==> src/rtl/risc_ctrl_pkg.sv <==
// risc_ctrl_pkg: shared state, opcode and control-select encodings for the multi-cycle controller
package risc_ctrl_pkg;
  typedef enum logic [3:0] {
    S_FETCH, S_DECODE, S_MEMADR, S_MEMREAD, S_MEMWB, S_MEMWRITE, S_EXECR,
    S_EXECI, S_ALUWB, S_BRANCH, S_JAL, S_LUI, S_HALT
  } state_t;
  typedef enum logic [1:0] {CLS_ADD, CLS_ALU, CLS_BRANCH} alu_cls_t;
  localparam logic [6:0] OP_LOAD = 7'b0000011;
  localparam logic [6:0] OP_STORE = 7'b0100011;
  localparam logic [6:0] OP_R = 7'b0110011;
  localparam logic [6:0] OP_I = 7'b0010011;
  localparam logic [6:0] OP_BR = 7'b1100011;
  localparam logic [6:0] OP_JAL = 7'b1101111;
  localparam logic [6:0] OP_LUI = 7'b0110111;
  localparam logic [2:0] ALU_ADD = 3'b000;
  localparam logic [2:0] ALU_SUB = 3'b001;
  localparam logic [2:0] ALU_AND = 3'b010;
  localparam logic [2:0] ALU_OR = 3'b011;
  localparam logic [2:0] ALU_XOR = 3'b100;
  localparam logic [2:0] ALU_SLT = 3'b101;
  localparam logic [2:0] IMM_I = 3'b000;
  localparam logic [2:0] IMM_S = 3'b001;
  localparam logic [2:0] IMM_B = 3'b010;
  localparam logic [2:0] IMM_J = 3'b011;
  localparam logic [2:0] IMM_U = 3'b100;
  localparam logic [1:0] RES_ALUOUT = 2'b00;
  localparam logic [1:0] RES_READ = 2'b01;
  localparam logic [1:0] RES_ALURES = 2'b10;
  localparam logic [1:0] RES_IMM = 2'b11;
  localparam logic [1:0] SRCA_PC = 2'b00;
  localparam logic [1:0] SRCA_OLDPC = 2'b01;
  localparam logic [1:0] SRCA_RD1 = 2'b10;
  localparam logic [1:0] SRCB_RD2 = 2'b00;
  localparam logic [1:0] SRCB_IMM = 2'b01;
  localparam logic [1:0] SRCB_FOUR = 2'b10;
  // Only word loads/stores exist; branches lack the unsigned compares (funct3[1]=1)
  function automatic logic illegal_f3(input logic [6:0] op, input logic [2:0] f3);
    return (op == OP_R || op == OP_I) ? (f3 == 3'b001 || f3 == 3'b011 || f3 == 3'b101) :
           op == OP_BR ? f3[1] :
           (op == OP_LOAD || op == OP_STORE) ? f3 != 3'b010 : 1'b0;
  endfunction
  function automatic logic [2:0] imm_src(input logic [6:0] op);
    return op == OP_STORE ? IMM_S : op == OP_BR ? IMM_B : op == OP_JAL ? IMM_J :
           op == OP_LUI ? IMM_U : IMM_I;
  endfunction
endpackage

==> src/rtl/risc_mc_controller_if.sv <==
// risc_mc_controller_if: datapath-facing status inputs and control outputs of the controller
interface risc_mc_controller_if;
  logic [6:0] OP;
  logic [2:0] funct3;
  logic [6:0] funct7;
  logic Zero;
  logic mem_ready;
  logic PCWrite;
  logic AdrSrc;
  logic MemWrite;
  logic IRWrite;
  logic RegWrite;
  logic [1:0] ResultSrc;
  logic [1:0] ALUSrcA;
  logic [1:0] ALUSrcB;
  logic [2:0] ImmSrc;
  logic [2:0] ALUControl;
  logic halt;
  logic [31:0] instret;
  modport master (
    input OP, funct3, funct7, Zero, mem_ready,
    output PCWrite, AdrSrc, MemWrite, IRWrite, RegWrite, ResultSrc, ALUSrcA, ALUSrcB,
    ImmSrc, ALUControl, halt, instret
  );
  modport slave (
    output OP, funct3, funct7, Zero, mem_ready,
    input PCWrite, AdrSrc, MemWrite, IRWrite, RegWrite, ResultSrc, ALUSrcA, ALUSrcB,
    ImmSrc, ALUControl, halt, instret
  );
endinterface

==> src/rtl/risc_alu_decoder.sv <==
// risc_alu_decoder: maps opcode/funct fields and state class to an ALU operation plus illegal flag
module risc_alu_decoder
  import risc_ctrl_pkg::*;
(
  input  logic [6:0] op,
  input  logic [2:0] funct3,
  input  logic       funct7_5,
  input  alu_cls_t   cls,
  output logic [2:0] alu_control,
  output logic       illegal
);
  logic [2:0] alu_f3;
  assign alu_f3 = funct3 == 3'b111 ? ALU_AND : funct3 == 3'b110 ? ALU_OR :
                  funct3 == 3'b100 ? ALU_XOR : funct3 == 3'b010 ? ALU_SLT :
                  (funct3 == 3'b000 && op == OP_R && funct7_5) ? ALU_SUB : ALU_ADD;
  assign alu_control = cls == CLS_BRANCH ? (funct3[2] ? ALU_SLT : ALU_SUB) :
                       cls == CLS_ALU ? alu_f3 : ALU_ADD;
  assign illegal = illegal_f3(op, funct3);
endmodule

==> src/rtl/risc_mc_controller.sv <==
// risc_mc_controller: multi-cycle RV32I control FSM with wait-state stretching, halt trap and retire counter
module risc_mc_controller
  import risc_ctrl_pkg::*;
(
  input logic clk,
  input logic rst,
  risc_mc_controller_if.master bus
);
  state_t state_q, state_d;
  logic [31:0] instret_q, instret_d;
  alu_cls_t cls;
  logic [2:0] alu_ctl;
  logic illegal;
  assign cls = state_q == S_BRANCH ? CLS_BRANCH :
               (state_q == S_EXECR || state_q == S_EXECI) ? CLS_ALU : CLS_ADD;
  risc_alu_decoder u_alu_dec (
    .op(bus.OP), .funct3(bus.funct3), .funct7_5(bus.funct7[5]), .cls(cls),
    .alu_control(alu_ctl), .illegal(illegal)
  );
  always_comb begin
    state_d = state_q;
    case (state_q)
      S_FETCH: state_d = bus.mem_ready ? S_DECODE : S_FETCH;
      S_DECODE: state_d = illegal ? S_HALT :
                          (bus.OP == OP_LOAD || bus.OP == OP_STORE) ? S_MEMADR :
                          bus.OP == OP_R ? S_EXECR : bus.OP == OP_I ? S_EXECI :
                          bus.OP == OP_BR ? S_BRANCH : bus.OP == OP_JAL ? S_JAL :
                          bus.OP == OP_LUI ? S_LUI : S_HALT;
      S_MEMADR: state_d = bus.OP == OP_LOAD ? S_MEMREAD : S_MEMWRITE;
      S_MEMREAD: state_d = bus.mem_ready ? S_MEMWB : S_MEMREAD;
      S_MEMWRITE: state_d = bus.mem_ready ? S_FETCH : S_MEMWRITE;
      S_EXECR, S_EXECI, S_JAL: state_d = S_ALUWB;
      S_MEMWB, S_ALUWB, S_BRANCH, S_LUI: state_d = S_FETCH;
      default: state_d = S_HALT;
    endcase
    // Every path back to FETCH except the FETCH self-loop retires an instruction
    instret_d = (state_q != S_FETCH && state_d == S_FETCH) ? instret_q + 32'd1 : instret_q;
  end
  always_ff @(posedge clk) begin
    if (!rst) begin
      state_q <= S_FETCH;
      instret_q <= '0;
    end else begin
      state_q <= state_d;
      instret_q <= instret_d;
    end
  end
  always_comb begin
    bus.PCWrite = 1'b0;
    bus.AdrSrc = 1'b0;
    bus.MemWrite = 1'b0;
    bus.IRWrite = 1'b0;
    bus.RegWrite = 1'b0;
    bus.ResultSrc = RES_ALUOUT;
    bus.ALUSrcA = SRCA_PC;
    bus.ALUSrcB = SRCB_RD2;
    bus.ImmSrc = IMM_I;
    bus.ALUControl = ALU_ADD;
    bus.halt = 1'b0;
    if (rst) begin
      bus.ImmSrc = imm_src(bus.OP);
      bus.ALUControl = alu_ctl;
      bus.halt = state_q == S_HALT;
      case (state_q)
        S_FETCH: begin
          bus.ALUSrcB = SRCB_FOUR;
          bus.ResultSrc = RES_ALURES;
          bus.IRWrite = bus.mem_ready;
          bus.PCWrite = bus.mem_ready;
        end
        S_DECODE: begin
          bus.ALUSrcA = SRCA_OLDPC;
          bus.ALUSrcB = SRCB_IMM;
        end
        S_MEMADR: begin
          bus.ALUSrcA = SRCA_RD1;
          bus.ALUSrcB = SRCB_IMM;
        end
        S_MEMREAD: bus.AdrSrc = 1'b1;
        S_MEMWB: begin
          bus.ResultSrc = RES_READ;
          bus.RegWrite = 1'b1;
        end
        S_MEMWRITE: begin
          bus.AdrSrc = 1'b1;
          bus.MemWrite = 1'b1;
        end
        S_EXECR: bus.ALUSrcA = SRCA_RD1;
        S_EXECI: begin
          bus.ALUSrcA = SRCA_RD1;
          bus.ALUSrcB = SRCB_IMM;
        end
        S_ALUWB: bus.RegWrite = 1'b1;
        // beq/bge take on Zero, bne/blt on !Zero
        S_BRANCH: begin
          bus.ALUSrcA = SRCA_RD1;
          bus.PCWrite = bus.Zero ^ bus.funct3[0] ^ bus.funct3[2];
        end
        S_JAL: begin
          bus.ALUSrcA = SRCA_OLDPC;
          bus.ALUSrcB = SRCB_FOUR;
          bus.PCWrite = 1'b1;
        end
        S_LUI: begin
          bus.ResultSrc = RES_IMM;
          bus.RegWrite = 1'b1;
        end
        default: ;
      endcase
    end
  end
  assign bus.instret = instret_q;
endmodule

==> src/flat_wrapper.sv <==
// flat-port wrapper written by rule: the top's interface ports become plain ports
module risc_mc_controller_flat import risc_ctrl_pkg::*;
  (clk, rst, bus_OP, bus_funct3, bus_funct7, bus_Zero, bus_mem_ready, bus_PCWrite, bus_AdrSrc, bus_MemWrite, bus_IRWrite, bus_RegWrite, bus_ResultSrc, bus_ALUSrcA, bus_ALUSrcB, bus_ImmSrc, bus_ALUControl, bus_halt, bus_instret);
  risc_mc_controller_if bus_i ();
  input logic clk;
  input logic rst;
  input wire logic [$bits(bus_i.OP)-1:0] bus_OP;
  input wire logic [$bits(bus_i.funct3)-1:0] bus_funct3;
  input wire logic [$bits(bus_i.funct7)-1:0] bus_funct7;
  input wire logic [$bits(bus_i.Zero)-1:0] bus_Zero;
  input wire logic [$bits(bus_i.mem_ready)-1:0] bus_mem_ready;
  output wire logic [$bits(bus_i.PCWrite)-1:0] bus_PCWrite;
  output wire logic [$bits(bus_i.AdrSrc)-1:0] bus_AdrSrc;
  output wire logic [$bits(bus_i.MemWrite)-1:0] bus_MemWrite;
  output wire logic [$bits(bus_i.IRWrite)-1:0] bus_IRWrite;
  output wire logic [$bits(bus_i.RegWrite)-1:0] bus_RegWrite;
  output wire logic [$bits(bus_i.ResultSrc)-1:0] bus_ResultSrc;
  output wire logic [$bits(bus_i.ALUSrcA)-1:0] bus_ALUSrcA;
  output wire logic [$bits(bus_i.ALUSrcB)-1:0] bus_ALUSrcB;
  output wire logic [$bits(bus_i.ImmSrc)-1:0] bus_ImmSrc;
  output wire logic [$bits(bus_i.ALUControl)-1:0] bus_ALUControl;
  output wire logic [$bits(bus_i.halt)-1:0] bus_halt;
  output wire logic [$bits(bus_i.instret)-1:0] bus_instret;
  assign bus_i.OP = bus_OP;
  assign bus_i.funct3 = bus_funct3;
  assign bus_i.funct7 = bus_funct7;
  assign bus_i.Zero = bus_Zero;
  assign bus_i.mem_ready = bus_mem_ready;
  assign bus_PCWrite = bus_i.PCWrite;
  assign bus_AdrSrc = bus_i.AdrSrc;
  assign bus_MemWrite = bus_i.MemWrite;
  assign bus_IRWrite = bus_i.IRWrite;
  assign bus_RegWrite = bus_i.RegWrite;
  assign bus_ResultSrc = bus_i.ResultSrc;
  assign bus_ALUSrcA = bus_i.ALUSrcA;
  assign bus_ALUSrcB = bus_i.ALUSrcB;
  assign bus_ImmSrc = bus_i.ImmSrc;
  assign bus_ALUControl = bus_i.ALUControl;
  assign bus_halt = bus_i.halt;
  assign bus_instret = bus_i.instret;
  risc_mc_controller u_core (.clk(clk), .rst(rst), .bus(bus_i));
endmodule
==> config.mk <==
export PLATFORM = ihp-sg13g2
export DESIGN_NAME = risc_mc_controller_flat
export DESIGN_NICKNAME = d
export VERILOG_FILES = /design/src/rtl/risc_ctrl_pkg.sv /design/src/rtl/risc_mc_controller_if.sv /design/src/rtl/risc_alu_decoder.sv /design/src/rtl/risc_mc_controller.sv /design/src/flat_wrapper.sv
export SDC_FILE = /design/constraint.sdc
export NUM_CORES = 1
export LEC_CHECK = 0
export BUFFER_PORTS_ARGS = -buffer_cell sg13g2_buf_4
export CELL_PAD_IN_SITES_DETAIL_PLACEMENT = 1
export CELL_PAD_IN_SITES_GLOBAL_PLACEMENT = 1
export CORE_UTILIZATION = 45
export CTS_CLUSTER_SIZE = 8
export DETAILED_ROUTE_END_ITERATION = 7
export PLACE_DENSITY_LB_ADDON = 0.25
export SLEW_MARGIN = 40
export SYNTH_ARGS = -nofsm -noshare
export SYNTH_HDL_FRONTEND = slang
export SYNTH_HIERARCHICAL = 1
export SYNTH_SLANG_ARGS = --single-unit
export TNS_END_PERCENT = 20
==> constraint.sdc <==
create_clock -name clk -period 3.3 [get_ports clk]
set_clock_uncertainty 0.2 [all_clocks]
set_input_delay 0.165 -clock clk [delete_from_list [all_inputs] [get_ports clk]]
set_output_delay 0.165 -clock clk [all_outputs]
set_load 0.005 [all_outputs]
==> results of run 1 <==
stage by stage:
stage,setup slack (ps),area (sq um)
after floorplan,1830,4940
after global placement,1160,5910
after detailed placement,1110,5910
after CTS,1090,6060
after global routing,936,6060
final,1080,6060
power groups by stage:
stage	logic (uW)	registers [uW]	clock network, uW
after floorplan	53.0	603	0
after global placement	89.1	604	0
after detailed placement	92.7	604	0
after CTS	93.0	597	214
after global routing	105	596	230
final	93.2	597	206
sequential cells by signal, indices dropped and copies added, names as in the netlist:
register / count
u_core/bus.instret: 32
u_core/state_q: 4
per-layer routing:
metal | vias to the layer above | GRT usage | wire length, microns | share of wire
Metal5 | - | 0 | 0 | 0
Metal4 | 0 | 0 | 162 | 0.016
Metal3 | 33 | 0.107 | 3980 | 0.38
Metal2 | 1139 | 0.218 | 6250 | 0.60
Metal1 | 1396 | - | - | -
logic make-up (layout without fill, tap and decap cells):
logic type	count (synthesis)	after routing	synth area share
other cells	1	36	0.00155
xor+xnor	11	11	0.0341
compound gates	55	55	0.112
simple gates	176	176	0.338
mux	20	20	0.0774
buf+inv	40	127	0.0608
flops	36	36	0.376
worst max-delay path, cell delays in order, from the launching register on:
cell and delay [ps]:
dfrbpq_1 240, buf_1 190, inv_1 160, nor4_2 330, o21ai_1 160, buf_1 170
buf_1 190, buf_1 160, nor3_1 120, mux2_1 180
cells in the mapped netlist (6+ instances only):
cell       n  area share
nor2_1    52       0.081
dfrbpq_1  36        0.38
buf_1     11       0.017
nand3_1   11       0.021
nand2_1   21       0.033
nor2b_1    8       0.015
mux2_1    20       0.077
inv_1     23       0.027
or3_1      7       0.019
o21ai_1   23       0.045
xnor2_1    6       0.019
nor3_1    17       0.033
a22oi_1    7       0.016
nand4_1    8       0.019
a21oi_1   22       0.043
and2_1    23       0.045
nor4_1    12       0.028
how the worst max path moves through the flow:
stage	startpoint	slack, ps	end
2_1_floorplan	u_core/state_q[0]	1830	u_core/bus.instret[30]
3_3_place_gp	u_core/state_q[2]	1160	u_core/bus.instret[17]
3_5_place_dp	u_core/state_q[2]	1110	u_core/bus.instret[17]
4_1_cts	u_core/state_q[2]	1090	u_core/bus.instret[17]
5_1_grt	u_core/state_q[2]	940	u_core/bus.instret[14]
6_report	u_core/state_q[2]	1080	u_core/bus.instret[14]
cell type report:
| class | count | area, sq um |
|---|---|---|
| sequential | 36 | 1760 |
| timing repair buffer | 91 | 1120 |
| fill | 733 | 3940 |
| multi-input combinational | 262 | 2630 |
| clock inverter | 4 | 21.8 |
| clock buffer | 9 | 131 |
| inverter | 23 | 125 |
| tie | 36 | 261 |
==> metrics.md, run 1 <==
| Metric | Value |
|---|---|
| TritonCTS Sinks | `36` |
| CP arrival | `approximately 2100 ps` |
| Final RePlAce weighted congestion | `0.503` |
| Final Setup Violations | `0` |
| Global-route wire length before repair | `17,200 microns` |
| Overall Power | `896 uW` |
| Critical hold path startpoint | `bus_OP[2]` |
| Synth unique cells | `33` |
| Post-Syn Area | `~4700 sq um` |
| Post-route setup TNS | `0 ps` |
| Post-route ant nets | `0` |
| Final net count | `480` |
| Synth Flop Type | `dfrbpq_1` |
| N_taps | `0` |
| Max-slew violation count | `0` |
| Layout cell share with drive strength beyond 1 | `0.167` |
| Reg-to-Reg End | `u_core/bus.instret[14]` |
| Row count | `26` |
| Final hold vios | `0` |
| Postcts setup bufs | `0` |
| Post-DP HPWL | `approximately 8500 microns` |
| Initial antenna violation count | `0` |
| RSZ-0062 raised after global routing | `no` |
| Wire per inst | `22.6 microns` |
| Synth warnings | `5` |
| WHS | `between 40 and 50 ps` |
| Via/cell ratio | `5.57` |
| Internal | `737 uW` |
| Non-filler cells, final | `~460` |
| Avg Cell Area, Syn | `13.8 sq um` |
| Clock Path Buffers | `2` |
| Max IR drop VDD | `1.61 mV` |
| Largest net degree at the start of global routing | `9` |
| Worst Hold Class | `input port to flip-flop` |
| Remaining Overflow, GRT | `0` |
| RR Startpoint | `u_core/state_q[2]` |
| Final WL | `around 10,000 microns` |
| Worst setup EP type | `flip-flop` |
| Number of global-route vias before repair | `2,712` |
| P&R area growth vs syn | `29.3%` |
| Reg power frac | `0.666` |
| Finished Core Util | `0.606` |
| Ports | `71` |
| Total iterations of the first detailed-routing run | `4` |
| Placeable Area | `around 10,000 sq um` |
| Max cap viols | `0` |
| R2R Setup Slk | `approximately 1100 ps` |
| Hold path cells | `4` |
| IO Port Bufs | `64` |
| Crit-path max FO | `8` |
| DRT iter0 DRCs | `about 190` |
| Clock buffer count from CTS | `9` |
| Commonest non-fill, non-tap cells in the layout | `73 x buf_4, 52 x nor2_1, 36 x dfrbpq_1, 36 x tiehi` |
| Crit path time final | `2220 ps` |
| Starting Density | `0.469` |
| Worst Max-Slew Pin Slew | `421 ps` |
| Critical Path Start Type | `flip-flop` |
| Period utilization | `0.673` |
| Post-cts hold buffer count | `0` |
| P_leak | `0.227 uW` |
| Die area | `approximately 19,000 sq um` |
| Number of vias after detailed routing | `2,568` |
| CTS tree | `built` |
| Inst Count DP | `448` |
| Run status | `completed` |
| Sequential area share after synthesis | `0.376` |
| Htree depth | `3` |
| Root buffer cell | `buf_4` |
| Residual DRC | `0` |
| Net switching power | `around 160 uW` |
| Worst R2R Path Depth | `9` |
| Worst-Skew Late Latency | `220 ps` |
| PwrDens | `148 nW/um^2` |
| Max-fanout violation count | `0` |
| Synthesized flop and latch total | `36` |
| Worst EP required | `3200 ps` |
| Die H | `roughly 140 microns` |
| Max transition margin | `0.832` |
| Clock share of power | `0.230` |
| WS Path Type | `flip-flop to flip-flop` |
| WHS Endpoint | `u_core/state_q[0]` |
| CTS resizes | `0` |
| Switching share of power | `0.177` |
| Die W | `137 microns` |
| Syn Inst Count | `~340` |
| Total GRT Usage | `0.0776` |
| Clock Pin Slew Worst Setup and Hold Paths | `40 ps` |
| Commonest non-fill, non-tap cell in the layout | `buf_4` |
| Gate power share | `0.104` |
| Ant. Diodes | `0` |
| Fmax | `451 MHz` |
No activity file was read; power rests on OpenSTA's default activity.
==> inputs of run 2 (changes only) <==
--- a/config.mk
+++ b/config.mk
@@ -5,10 +5,11 @@
 export SDC_FILE = /design/constraint.sdc
 export NUM_CORES = 1
 export LEC_CHECK = 0
+export ABC_AREA = 1
 export BUFFER_PORTS_ARGS = -buffer_cell sg13g2_buf_4
 export CELL_PAD_IN_SITES_DETAIL_PLACEMENT = 1
 export CELL_PAD_IN_SITES_GLOBAL_PLACEMENT = 1
-export CORE_UTILIZATION = 45
+export CORE_UTILIZATION = 40
 export CTS_CLUSTER_SIZE = 8
 export DETAILED_ROUTE_END_ITERATION = 7
 export PLACE_DENSITY_LB_ADDON = 0.25
==> constraint.sdc (replaced) <==
create_clock -name clk -period 2.1 [get_ports clk]
set_clock_uncertainty 0.2 [all_clocks]
set_input_delay 0.105 -clock clk [delete_from_list [all_inputs] [get_ports clk]]
set_output_delay 0.105 -clock clk [all_outputs]
set_load 0.005 [all_outputs]
==> run 2 against run 1 <==
Flip-flop and latch count unchanged. Count of clock-buffer cells in the layout unchanged. The flow now finishes with violations (negative setup slack). Global-route usage down 0.061 points. Non-clock buffer count up 36. Utilization down 1.2 points. Sequential power up 58%. Combinational power up 62%. First-iteration DRC count down 30%. Sequential share of layout area down 0.81 points. Total power up 59%. Register-to-register slack worse by 1100 ps. Cell area up 3.3%.
==> metrics.md, run 2 <==
| Metric | Value |
|---|---|
| Post-route ant nets | `0 (unchanged)` |
| WS Path Type | `input port to flip-flop` |
| Final RePlAce weighted congestion | `0.476 (-5.3%)` |
| Starting Density | `0.409 (-0.0597)` |
| Crit path time final | `2120 ps` |
| PwrDens | `227 nW/um^2 (+54%)` |
| Crit-path max FO | `5 (-3)` |
| Place WS | `-172 ps (-1280 ps)` |
| Synth warnings | `5 (unchanged)` |
| Htree depth | `3 (unchanged)` |
| RSZ-0062 raised after global routing | `yes` |
| Final WL | `11,100 microns (+6.3%)` |
| Root buffer cell | `buf_4` |
| Synth top area cells | `dfrbpq_1 41%, nor2_1 9.8%, nand2_1 9.3%` |
| Worst Max-Slew Pin Slew | `285 ps (-137 ps)` |
| Failing checks | `negative setup slack` |
| Gate power share | `0.107 (+0.003)` |
| Worst EP required | `2000 ps (-1200 ps)` |
| Syn Inst Count | `346 (+2.1%)` |
| Fin area | `6260 sq um (+3.3%)` |
| Post-DP HPWL | `8560 microns (+0.40%)` |
| Max-fanout violation count | `0 (unchanged)` |
| Synth Flop Type | `dfrbpq_1` |
| Critical Path Start Type | `input port` |
| CP arrival | `2030 ps (-90 ps)` |
| Largest register FFs | `32 (unchanged)` |
| Avg Cell Area, Syn | `12.4 sq um (-10%)` |
| Number of fill cells | `811 (+11%)` |
| Clock share of power | `0.231 (about the same)` |
| Worst setup margin | `-24.9 ps (-1110 ps)` |
| Synth area leader | `dfrbpq_1` |
| Max-slew violation count | `0 (unchanged)` |
| Synthesized flop and latch total | `36 (unchanged)` |
| Internal | `1170 uW (+58%)` |
| Number of vias after detailed routing | `2,617 (+1.9%)` |
| Initial antenna violation count | `0 (unchanged)` |
| Ant. Diodes | `0 (unchanged)` |
| Ports | `71 (unchanged)` |
| Wire per inst | `21.4 microns (-5.0%)` |
| List of most frequent post-synthesis cells | `58 x nor2_1, 55 x nand2_1, 49 x inv_1` |
| Max transition margin | `0.887 (+0.0545)` |
| Net switching power | `255 uW (+61%)` |
| Worst-Skew Late Latency | `220 ps (about the same)` |
| Worst Hold Class | `input port to flip-flop` |
| Area share of the largest cell type after synthesis | `0.409 (+0.0331)` |
| Global-route wire length before repair | `17,000 microns (-1.4%)` |
| Placeable Area | `10,500 sq um (+5.3%)` |
| Die H | `139 microns (+1.3%)` |
| Die W | `139 microns (+1.3%)` |
| Final hold vios | `0 (unchanged)` |
| Final Setup Violations | `3 (+3)` |
| Sequential area share after synthesis | `0.409 (+0.0331)` |
| Total iterations of the first detailed-routing run | `4 (unchanged)` |
| Total GRT Usage | `0.0770 (-0.000605)` |
| Max IR drop VDD | `2.11 mV (+31%)` |
| Via/cell ratio | `5.07 (-9.0%)` |
| Synth unique cells | `27 (-18%)` |
| P_leak | `0.240 uW (+5.9%)` |
| Worst setup EP type | `flip-flop` |
| Largest net degree at the start of global routing | `9 (unchanged)` |
| Fmax | `471 MHz` |
| Max cap viols | `0 (unchanged)` |
| IO Port Bufs | `64 (unchanged)` |
| Post-Syn Area | `4310 sq um (-8.1%)` |
| Row count | `27 (+3.8%)` |
| Overall Power | `1420 uW (+59%)` |
| N_taps | `0 (unchanged)` |
| CTS tree | `built` |
| DRT iter0 DRCs | `134 (-30%)` |
| Cell area after placement | `5800 sq um (-1.7%)` |
| Die area | `19,300 sq um (+2.5%)` |
| Clock buffer count from CTS | `9 (unchanged)` |
| Clock Path Buffers | `2 (unchanged)` |
| Switching share of power | `0.179 (+0.00222)` |
| Commonest non-fill, non-tap cell in the layout | `buf_4` |
| Count leader, synth | `nor2_1` |
| TritonCTS Sinks | `36 (unchanged)` |
| Run status | `finished, violations left` |
| Layout cell share with drive strength beyond 1 | `0.266 (+0.0985)` |
| Reg power frac | `0.662 (-0.004)` |
| Clock Pin Slew Worst Setup and Hold Paths | `40 ps (about the same)` |
| Period utilization | `1.01` |
| Final net count | `535 (+11%)` |
| Remaining Overflow, GRT | `0 (unchanged)` |
| P&R area growth vs syn | `45.3%` |
| Commonest non-fill, non-tap cells in the layout | `70 x buf_4, 56 x buf_1, 53 x nor2_1, 52 x inv_1, 47 x nand2_1` |
| Number of global-route vias before repair | `2,770 (+2.1%)` |
| WHS | `86.7 ps (+42.0 ps)` |
| Residual DRC | `0 (unchanged)` |
## run 2: cell types whose count changed in the layout (fill, tap and decap cells not counted), sizes merged, moves of 5 or more
cell | previous run | this run
nor4 | 14 | 4
o21ai | 23 | 9
nor3 | 17 | 35
nand2 | 21 | 64
or3 | 7 | 0
nor2 | 53 | 64
a22oi | 7 | 0
and2 | 23 | 5
mux2 | 20 | 0
xnor2 | 6 | 1
buf | 100 | 134
inv | 27 | 62
## run 2: kinds of logic (layout without fill, tap and decap cells)
family	count (synthesis)	count (layout)	synth area share
xor gates and xnor gates	3	3	0.0101
AOI/OAI and AO/OA	33	33	0.0720
buffers and inverters	63	198	0.0872
other	1	36	0.00168
and+or+nand+nor	210	210	0.420
DFF	36	36	0.409
## run 2: area by class of cell
| cell class | instances | area, sq um | share of cell area |
|---|---|---|---|
| clock buffers | 9 | 131 | 0.0209 |
| repair buffers | 127 | 1480 | 0.236 |
| inverters | 58 | 352 | 0.0562 |
| flip-flops and latches | 36 | 1770 | 0.283 |
| clock inverters | 4 | 21.8 | 0.00348 |
| multi-input cells | 246 | 2240 | 0.359 |
| tie cells | 36 | 261 | 0.0418 |
## run 2: through the flow
step,util,instances,TNS [ps]
2_1_floorplan,-,381,0
3_3_place_gp,0.551,488,-38.0
3_5_place_dp,0.551,488,-2100
4_1_cts,0.569,503,0
5_1_grt,0.594,516,-2170
6_report,0.594,516,-47.3
## run 2: power by group through the flow
stage	Clock [uW]	Sequential, uW	Combinational [uW]
3_3_place_gp	0	950	131
4_1_cts	340	939	137
2_1_floorplan	0	949	66.1
5_1_grt	367	940	171
6_report	328	941	151
3_5_place_dp	0	950	135
## run 2: repair_timing
| action | 4_1_cts | 5_1_grt |
|---|---|---|
| setup buffers | 0 | 13 |
| resized for setup | 0 | 36 |
| setup endpoints to repair | 0 | 22 |
| hold buffers | 2 | 0 |
| hold endpoints to repair | 5 | 0 |
## run 2: path summary, 6_finish.rpt
path	from	end	slack [ps]	depth (start not counted)
worst max-delay path	bus_mem_ready	u_core/bus.instret[27]	-20	17
worst min-delay path	bus_OP[4]	u_core/state_q[1]	90	6
worst max register to register	u_core/state_q[3]	u_core/bus.instret[27]	-20	16
worst min register to register	u_core/bus.instret[28]	u_core/bus.instret[28]	110	2
## run 2: worst max-delay path, stage by stage
cell and delay (ps):
dlygate4sd3_1 360, buf_4 80, inv_1 40, nor2_1 70
nor2_1 70, nand2_1 80, a21oi_2 90, nand2_2 70
nor2_2 70, nand3_1 130, nor3_2 130, nand4_1 170
nor3_2 190, buf_1 110, nand3_1 90, nor2b_1 110
nor2_2 50
## run 2: per-layer routing
metal / up-vias / track usage / routed length, microns
Metal1: 1429 / - / -
Metal4: 3 / 0 / 293
Metal3: 47 / 0.109 / 4180
Metal2: 1138 / 0.213 / 6560
Metal5: - / 0 / 20
==> inputs of run 3 (changes only) <==
--- a/config.mk
+++ b/config.mk
@@ -12,7 +12,7 @@
 export CORE_UTILIZATION = 40
 export CTS_CLUSTER_SIZE = 8
 export DETAILED_ROUTE_END_ITERATION = 7
-export PLACE_DENSITY_LB_ADDON = 0.25
+export PLACE_DENSITY = 0.81
 export SLEW_MARGIN = 40
 export SYNTH_ARGS = -nofsm -noshare
 export SYNTH_HDL_FRONTEND = slang
==> run 3 against run 2 <==
The run still ends with negative setup slack unresolved. Clock power grew 2%. Critical path depth grew 8. Global-route usage shrank 0.55 points. Critical endpoint is now bus_ALUControl[2].
==> metrics.md, run 3 (synthesis gave the netlist of run 2 again) <==
| Metric | Value |
|---|---|
| Post-route ant nets | `0 (unchanged)` |
| Reg-to-Reg End | `u_core/bus.instret[30]` |
| Commonest non-fill, non-tap cell in the layout | `buf_1` |
| Gate power share | `0.121 (+0.014)` |
| DR WL Metal4 | `704 microns (+140%)` |
| Worst Max-Slew Pin Slew | `292 ps (+6.98 ps)` |
| Die W | `139 microns (unchanged)` |
| Period utilization | `1.06 (+0.0462)` |
| Via/cell ratio | `5.45 (+7.5%)` |
| Largest register FFs | `32 (unchanged)` |
| Ant. Diodes | `0 (unchanged)` |
| Total iterations of the first detailed-routing run | `4 (unchanged)` |
| Row count | `27 (unchanged)` |
| Number of vias after detailed routing | `2,972 (+14%)` |
| Clock Path Buffers | `2 (unchanged)` |
| DR WL Metal3 | `4720 microns (+13%)` |
| Htree depth | `3 (unchanged)` |
| Internal | `1170 uW (+0.75%)` |
| WHS | `124 ps (+37.1 ps)` |
| Final WL | `13,000 microns (+18%)` |
| Root buffer cell | `buf_4` |
| Ports | `71 (unchanged)` |
| Die area | `19,300 sq um (unchanged)` |
| Worst Hold Class | `flip-flop to flip-flop` |
| Max-slew violation count | `0 (unchanged)` |
| Placeable Area | `10,500 sq um (unchanged)` |
| Post-DP HPWL | `8340 microns (-2.6%)` |
| TritonCTS Sinks | `36 (unchanged)` |
| Worst R2R Path Depth | `15 (-1)` |
| CP max stage cell | `nand3b_1` |
| Largest net degree at the start of global routing | `9 (unchanged)` |
| Run status | `finished, violations left` |
| Crit path time final | `2220 ps (+97.1 ps)` |
| P_leak | `0.223 uW (-7.1%)` |
| Residual DRC | `0 (unchanged)` |
| WHS Endpoint | `u_core/bus.instret[28]` |
| Starting Density | `0.409 (unchanged)` |
| Failing checks | `negative setup slack` |
| Number of global-route vias before repair | `2,656 (-4.1%)` |
| PwrDens | `225 nW/um^2 (-0.81%)` |
| WS Path Type | `input port to output port` |
| Post-route setup TNS | `-487 ps (-439 ps)` |
| Remaining Overflow, GRT | `0 (unchanged)` |
| CP Buf/Inv Count | `22 (+18)` |
| Max-fanout violation count | `0 (unchanged)` |
| Global-route wire length before repair | `15,900 microns (-6.5%)` |
| RSZ-0062 raised after global routing | `yes` |
| Clock buffer count from CTS | `9 (unchanged)` |
| Fmax | `450 MHz (-4.4%)` |
| IO Port Bufs | `64 (unchanged)` |
| Reg power frac | `0.648 (-0.014)` |
| Max IR drop VDD | `4.17 mV (+97%)` |
| Switching share of power | `0.191 (+0.0115)` |
| Max cap viols | `0 (unchanged)` |
| RR Startpoint | `u_core/state_q[0]` |
| Hold path cells | `2 (-4)` |
| Crit-path max FO | `2 (-3)` |
| Wire per inst | `23.9 microns (+12%)` |
| Critical path's largest stage delay | `130 ps (-230 ps)` |
| Overall Power | `1450 uW (+2.2%)` |
| WL Metal2 | `7610 microns (+16%)` |
| Clock Pin Slew Worst Setup and Hold Paths | `40 ps (about the same)` |
| Critical Path Start Type | `input port` |
| Worst setup EP type | `output port` |
| R2R Setup Slk | `-70 ps (-50 ps)` |
| Family with the most delay on the worst path | `buffers and inverters` |
| CTS tree | `built` |
| Final RePlAce weighted congestion | `0.472 (-0.88%)` |
| Final Setup Violations | `10 (+7)` |
| Die H | `139 microns (unchanged)` |
| Crit. Startpoint | `bus_funct3[0]` |
| Net switching power | `277 uW (+8.7%)` |
| Worst setup margin | `-122 ps (-97.1 ps)` |
| Worst-Skew Late Latency | `230 ps (about the same)` |
| Layout cell share with drive strength beyond 1 | `0.251 (-0.0141)` |
| Initial antenna violation count | `0 (unchanged)` |
| Total GRT Usage | `0.0716 (-0.00549)` |
| Critical hold path startpoint | `u_core/bus.instret[28]` |
| DR top layer | `Metal5` |
| N_taps | `0 (unchanged)` |
| DRT iter0 DRCs | `249 (+86%)` |
| Max transition margin | `0.884 (-0.00278)` |
| Cell mode on critical path | `buf_1` |
| Commonest non-fill, non-tap cells in the layout | `86 x buf_1, 71 x buf_4, 50 x inv_1, 49 x nor2_1, 49 x nand2_1` |
| Worst EP required | `1790 ps (-210 ps)` |
| Final net count | `564 (+5.4%)` |
| P&R area growth vs syn | `49.7%` |
| Clock share of power | `0.231 (about the same)` |
| CP arrival | `1920 ps (-110 ps)` |
| Final hold vios | `0 (unchanged)` |
==> run 3: cell types whose count changed in the layout (fill, tap and decap cells not counted), sizes merged <==
cell  change
buf      +29
==> run 3: how the worst max path moves through the flow <==
stage / to / depth (start not counted)
global route: bus_ALUControl[2] / 24
CTS: u_core/bus.instret[18] / 18
finish: bus_ALUControl[2] / 25
global placement: u_core/bus.instret[18] / 22
floorplan: u_core/bus.instret[27] / 18
detailed placement: u_core/bus.instret[18] / 22
==> run 3: area by class of cell <==
class	instances	area [sq um]
Tie cell	36	261
Inverter	58	356
Multi-Input combinational cell	246	2240
Timing Repair Buffer	156	1660
Clock inverter	4	21.8
Clock buffer	9	131
Fill cell	810	4090
Sequential cell	36	1770
==> run 3: metrics by stage <==
stage / cell area, sq um / setup slack, ps / std cells / util
final: 6450 / -122 / 545 / 0.612
after global routing: 6450 / -272 / 545 / 0.612
after global placement: 5810 / -46.5 / 488 / 0.551
after CTS: 5990 / 38.6 / 503 / 0.569
after floorplan: 4560 / 97.2 / 381 / -
after detailed placement: 5810 / -146 / 488 / 0.551
==> run 3: worst min-delay path, stage by stage, from the launching register on <==
cell and delay, ps:
dfrbpq_1 200, inv_1 40, a21oi_1 60
==> run 3: timing repair <==
action	4_1_cts	5_1_grt
gates resized for setup	0	32
endpoints found under the setup margin	0	18
setup buffers	0	43
hold buffers	2	0
hold endpoints to repair	7	0
==> run 3: per-layer routing <==
metal,global-route usage,up-vias
Metal1,-,1496
Metal2,0.201,1376
Metal3,0.0990,98
Metal4,0,2
Metal5,0,-
==> run 3: power groups by stage <==
stage / registers, uW / clock network, uW / logic, uW
6_report: 941 / 335 / 175
4_1_cts: 938 / 337 / 138
3_3_place_gp: 950 / 0 / 131
5_1_grt: 941 / 374 / 192
3_5_place_dp: 950 / 0 / 135
2_1_floorplan: 949 / 0 / 66.1
